===== src/rtl/pipe_pkg.sv =====
// Shared definitions for the inter-stage pipeline buffer.
// Holds the buffer state encoding and the all-zero bubble (NOP) payload.
package pipe_pkg;

    typedef enum logic [1:0] {
        ST_EMPTY = 2'd0,
        ST_ONE   = 2'd1,
        ST_TWO   = 2'd2
    } bufState_t;

    // Widest bus the bubble constant covers; users slice the low bits they need.
    localparam int BUBBLE_MAX_W = 4096;
    localparam logic [BUBBLE_MAX_W-1:0] BUBBLE = '0;

endpackage : pipe_pkg


===== src/rtl/dff.sv =====
// Codebase storage cell: W-bit register with write enable and async active-low reset to zero.
module dff #(
    parameter int W = 1
) (
    input  logic         clk,
    input  logic         rst_n,
    input  logic         wen,
    input  logic [W-1:0] d,
    output logic [W-1:0] q
);

    always_ff @(posedge clk or negedge rst_n) begin
        if (!rst_n) begin
            q <= '0;
        end else if (wen) begin
            q <= d;
        end
    end

endmodule : dff


===== src/rtl/sat_counter.sv =====
// Saturating up-counter with synchronous clear; clear wins over increment.
module sat_counter #(
    parameter int CNT_W = 8
) (
    input  logic             clk,
    input  logic             rst_n,
    input  logic             inc,
    input  logic             clr,
    output logic [CNT_W-1:0] cnt
);

    always_ff @(posedge clk or negedge rst_n) begin
        if (!rst_n) begin
            cnt <= '0;
        end else if (clr) begin
            cnt <= '0;
        end else if (inc && (cnt != '1)) begin
            cnt <= cnt + CNT_W'(1);
        end
    end

endmodule : sat_counter


===== src/rtl/pipe_stage_buf.sv =====
// Parametrised valid/ready pipeline buffer with optional skid entry, flush-to-bubble
// and a saturating downstream-stall counter.
//
// state    | meaning
// ---------+-----------------------------------------------
// ST_EMPTY | main entry invalid, nothing for downstream
// ST_ONE   | main entry valid, skid entry free
// ST_TWO   | main and skid valid, upstream held off (SKID=1)
module pipe_stage_buf
    import pipe_pkg::*;
#(
    parameter int WIDTH  = 16,
    parameter int NUM_CH = 2,
    parameter int SKID   = 1,
    parameter int CNT_W  = 8
) (
    input  logic                    clk,
    input  logic                    rst_n,
    input  logic                    in_valid,
    output logic                    in_ready,
    input  logic [WIDTH*NUM_CH-1:0] in_data,
    output logic                    out_valid,
    input  logic                    out_ready,
    output logic [WIDTH*NUM_CH-1:0] out_data,
    input  logic                    flush,
    output logic [CNT_W-1:0]        stall_cnt,
    input  logic                    stall_clr
);

    localparam int BUS_W = WIDTH * NUM_CH;

    bufState_t        stateQ;
    bufState_t        stateD;
    logic             accept;
    logic             consume;
    logic             mainWen;
    logic             skidWen;
    logic [BUS_W-1:0] mainD;
    logic [BUS_W-1:0] mainQ;
    logic [BUS_W-1:0] skidD;
    logic [BUS_W-1:0] skidQ;
    logic             inReady;
    logic             outValid;

    assign outValid = (stateQ != ST_EMPTY);
    assign accept   = in_valid & inReady;
    assign consume  = outValid & out_ready;

    always_ff @(posedge clk or negedge rst_n) begin
        if (!rst_n) begin
            stateQ <= ST_EMPTY;
        end else begin
            stateQ <= stateD;
        end
    end

    // Flush overrides everything: squash both entries to the bubble and drop any accept.
    always_comb begin
        stateD  = stateQ;
        mainWen = 1'b0;
        mainD   = in_data;
        skidWen = 1'b0;
        skidD   = in_data;
        if (flush) begin
            stateD  = ST_EMPTY;
            mainWen = 1'b1;
            mainD   = BUBBLE[BUS_W-1:0];
            skidWen = 1'b1;
            skidD   = BUBBLE[BUS_W-1:0];
        end else begin
            case (stateQ)
                ST_EMPTY: begin
                    if (accept) begin
                        stateD  = ST_ONE;
                        mainWen = 1'b1;
                    end
                end
                ST_ONE: begin
                    if (accept && consume) begin
                        mainWen = 1'b1;
                    end else if (accept) begin
                        if (SKID != 0) begin
                            stateD  = ST_TWO;
                            skidWen = 1'b1;
                        end
                    end else if (consume) begin
                        stateD = ST_EMPTY;
                    end
                end
                ST_TWO: begin
                    if (consume) begin
                        stateD  = ST_ONE;
                        mainWen = 1'b1;
                        mainD   = skidQ;
                    end
                end
                default: begin
                    stateD = ST_EMPTY;
                end
            endcase
        end
    end

    for (genvar k = 0; k < NUM_CH; k++) begin : gMain
        dff #(.W(WIDTH)) uMain (
            .clk   (clk),
            .rst_n (rst_n),
            .wen   (mainWen),
            .d     (mainD[k*WIDTH +: WIDTH]),
            .q     (mainQ[k*WIDTH +: WIDTH])
        );
    end

    if (SKID != 0) begin : gSkid
        // in_ready comes straight from a flop so out_ready never reaches it combinationally.
        logic readyQ;

        always_ff @(posedge clk or negedge rst_n) begin
            if (!rst_n) begin
                readyQ <= 1'b1;
            end else begin
                readyQ <= (stateD != ST_TWO);
            end
        end

        assign inReady = readyQ;

        for (genvar k = 0; k < NUM_CH; k++) begin : gSkidCh
            dff #(.W(WIDTH)) uSkid (
                .clk   (clk),
                .rst_n (rst_n),
                .wen   (skidWen),
                .d     (skidD[k*WIDTH +: WIDTH]),
                .q     (skidQ[k*WIDTH +: WIDTH])
            );
        end
    end else begin : gNoSkid
        logic unusedSkid;

        assign inReady    = ~outValid | out_ready;
        assign skidQ      = '0;
        assign unusedSkid = ^{skidD, skidWen};
    end

    sat_counter #(.CNT_W(CNT_W)) uStallCnt (
        .clk   (clk),
        .rst_n (rst_n),
        .inc   (outValid & ~out_ready),
        .clr   (stall_clr),
        .cnt   (stall_cnt)
    );

    assign in_ready  = inReady;
    assign out_valid = outValid;
    assign out_data  = mainQ;

endmodule : pipe_stage_buf


===== config.mk =====
export PLATFORM = ihp-sg13g2
export DESIGN_NAME = pipe_stage_buf
export DESIGN_NICKNAME = d
export VERILOG_FILES = /design/src/rtl/pipe_pkg.sv /design/src/rtl/dff.sv /design/src/rtl/sat_counter.sv /design/src/rtl/pipe_stage_buf.sv
export SDC_FILE = /design/constraint.sdc
export NUM_CORES = 1
export LEC_CHECK = 0
export ABC_AREA = 1
export ABC_CLOCK_PERIOD_IN_PS = 1200
export BUFFER_PORTS_ARGS = -buffer_cell sg13g2_buf_4
export CORE_ASPECT_RATIO = 0.7
export CORE_MARGIN = 20
export CORE_UTILIZATION = 48
export DETAILED_ROUTE_END_ITERATION = 7
export PLACE_DENSITY = 0.79
export SLEW_MARGIN = 20
export SYNTH_ARGS = -nofsm -noshare
export SYNTH_HDL_FRONTEND = slang
export SYNTH_SLANG_ARGS = --single-unit

===== constraint.sdc =====
create_clock -name clk -period 1.2 [get_ports clk]
set_input_delay 0.12 -clock clk [delete_from_list [all_inputs] [get_ports clk]]
set_output_delay 0.12 -clock clk [all_outputs]
set_load 0.01 [all_outputs]

==> metrics.txt <==
placed cell areas=between 7000 and 8000 µm²; vias in the first global route=3376; antenna violations before repair=0; min cycle time layout=between 1000 and 1500 ps; period utilization=0.9376; Largest stage delay, worst path=around 360 ps; XOR/XNOR share of the synthesized area=0; post-synthesis simple-gate area fraction=0.2686; Final Hold Viols=0; number of synthesized register bits=75; area of the die=24650 µm²; cells on worst reg2reg path=9; Top Ports=80; drt drc=0; Final Skew=around 4 ps; Worst EP required=roughly 1400 ps; startpoint types=input pin; critical path, cell by cell=dlygate4sd3_1 > buf_4 > nor2_2 > nor2b_2 > nand2_2 > inv_1 > nor2_2 > buf_1 > nand2_1 > o21ai_1; H-tree depth=4; commonest non-fill, non-tap cell in the layout=buf_4; clock sinks=75; Max Buffers Root-to-Sink=2; drt pass-1 iters=4; tap cells=0; Reg clk slew, reported paths=~30 ps; VDD IR max=around 11 mV; worst hold path class=input pin to flip-flop; post-route ant nets=0; ANT cells=0; pin count of the biggest net entering global routing=17; Layout area overhead=36.93%; Yosys warning count=1; Post-Layout Cell Count=a little under 600; sequential share of the synthesized area=0.5636; Worst slew margin=0.9063; family with the most delay on the worst path=buffers and inverters; chip width=179.3 µm; GR Util All Layers=0.07608; Mapped Nets=468; largest family of logic cells by synthesized area=simple AND/OR/NAND/NOR gates; most frequent cells in the layout=buf_4 (82), nand2_1 (81), dfrbpq_1 (75); pins over their slew limit=0; CP dominant cell by count=nor2_2; synthesized area=6519 µm²; global-route wire length before repair=about 22000 µm; Post-DP HPWL=~10000 µm; GRT overflow=0; max-fanout violation count=1; # setup viols final=0; Root Buffer Master=buf_8; Iteration-0 DRC Markers=139; slowest CP cell=dlygate4sd3_1; routed vias=roughly 3300; Crit path depth=10; number of max-cap violations=0; Worst-Margin Slew=234.8 ps; Hold Path Depth=3; clock latency on the worst-skew pair=290 ps; Syn Area/Cell=15.16 µm²; failing checks=max-fanout violations; multiplexer share of the synthesized area=0; Nets=a little over 600; Gate Count Post-Synth=430; crit path max fanout=7; TritonCTS clock tree=done; Leak=0.3292 µW; vias per inst=about 5.6; Port Buffers=79; DR WL/cell=23.36 µm; GPL Wtd Cong=0.5109; share of layout cells above drive strength 1=0.2234; worst setup path category=input pin to flip-flop; # rows=25; DP Cell Count=around 550; Compound-Gate Fraction of Synth Area=0.09741; worst endpoint data arrival time=between 1000 and 1500 ps; Min Hold Slack=~14 ps; Power Dens Cells=a little under 800 nW/µm²; initial core utilization=0.4973; TritonCTS Buffers=17; count of different cell masters after synthesis=20; fin area=8927 µm²; WP buf/inv=4; f_max=just under 0.9 GHz; core area=~13000 µm²; Detailed Route WL=13600 µm; status=complete, but fails checks; CP endpoint kind=flip-flop; DIE HEIGHT=~140 µm
-- logic make-up after synthesis --
kind of cell           Yosys count
buffers and inverters           70
flip-flops                      75
AND/OR/NAND/NOR                215
AO/OA/AOI/OAI                   70
-- final cells by class --
class | count | area [µm²]
Clock buffer | 17 | 749.3
Clock inverter | 5 | 27.22
Fill cell | 643 | 4182
Inverter | 50 | 283.0
Multi-Input combinational cell | 285 | 2393
Sequential cell | 75 | 3674
Timing Repair Buffer | 150 | 1800
-- per-stage QoR --
stage          setup TNS, ps  setup WS (ps)  utilization  power (µW)
4_1_cts                    0         0.2485       0.6717        7062
5_1_grt               -16.56         -6.706       0.6810        7245
6_report                   0          74.87       0.6810        7043
3_5_place_dp               0          57.45       0.6050        4213
3_3_place_gp               0          106.1       0.6050        4197
2_1_floorplan              0          153.3            -        3855
-- sequential cells by signal, summed over array words and instances, names as in the netlist --
signal,count
uStallCnt.cnt,8
stateQ,2
gSkid.gSkidCh.uSkid.q,32
gMain.uMain.q,32
in_ready,1
-- what timing repair did --
action,in CTS,in global routing
gates resized for setup,0,19
hold buffers,6,0
endpoints found under the setup margin,0,58
setup buffers,0,8
hold endpoints to repair,7,0
-- path summary, 6_finish.rpt --
check	from	endpoint	slack, ps
worst min register to register	gSkid.gSkidCh[0].uSkid.q[5]	gSkid.gSkidCh[0].uSkid.q[5]	280
worst max-delay path	out_ready	gSkid.gSkidCh[0].uSkid.q[8]	70
max in group asynchronous	rst_n	gMain[1].uMain.q[3]	770
min in group asynchronous	rst_n	gSkid.gSkidCh[0].uSkid.q[8]	30
worst min-delay path	in_data[31]	gSkid.gSkidCh[1].uSkid.q[15]	10
worst max register to register	stateQ[1]	gMain[1].uMain.q[5]	100
-- synth_stat cells --
library cell,number,area [µm²]
nor3_2,1,16.33
buf_1,8,58.06
nand2_2,4,43.55
nor2_2,2,21.77
nand4_1,2,21.77
nor2b_1,1,9.072
inv_2,2,14.52
a21oi_1,37,335.7
nand2_1,81,587.9
nor3_1,6,54.43
buf_2,10,90.72
nand2b_1,32,290.3
nor2_1,43,312.1
buf_4,2,29.03
nand3_1,42,381.0
o21ai_1,33,299.4
inv_1,47,255.8
nand3b_1,1,12.70
inv_4,1,10.89
dfrbpq_1,75,3674
-- report_power, final --
part / internal, µW / switching [µW]
sequential: 3560 / 56.3
combinational: 311 / 283
clock: 2000 / 825
-- worst min-delay path, stage by stage --
cell and delay (ps):
buf_4 60, nand2_1 40, o21ai_1 40
-- routing by layer --
layer	track usage	wire length, µm
Metal3	0.1237	6020
Metal2	0.1866	7441
Metal5	0	0
Metal4	0	136
No activity file was read; power rests on OpenSTA's default activity.
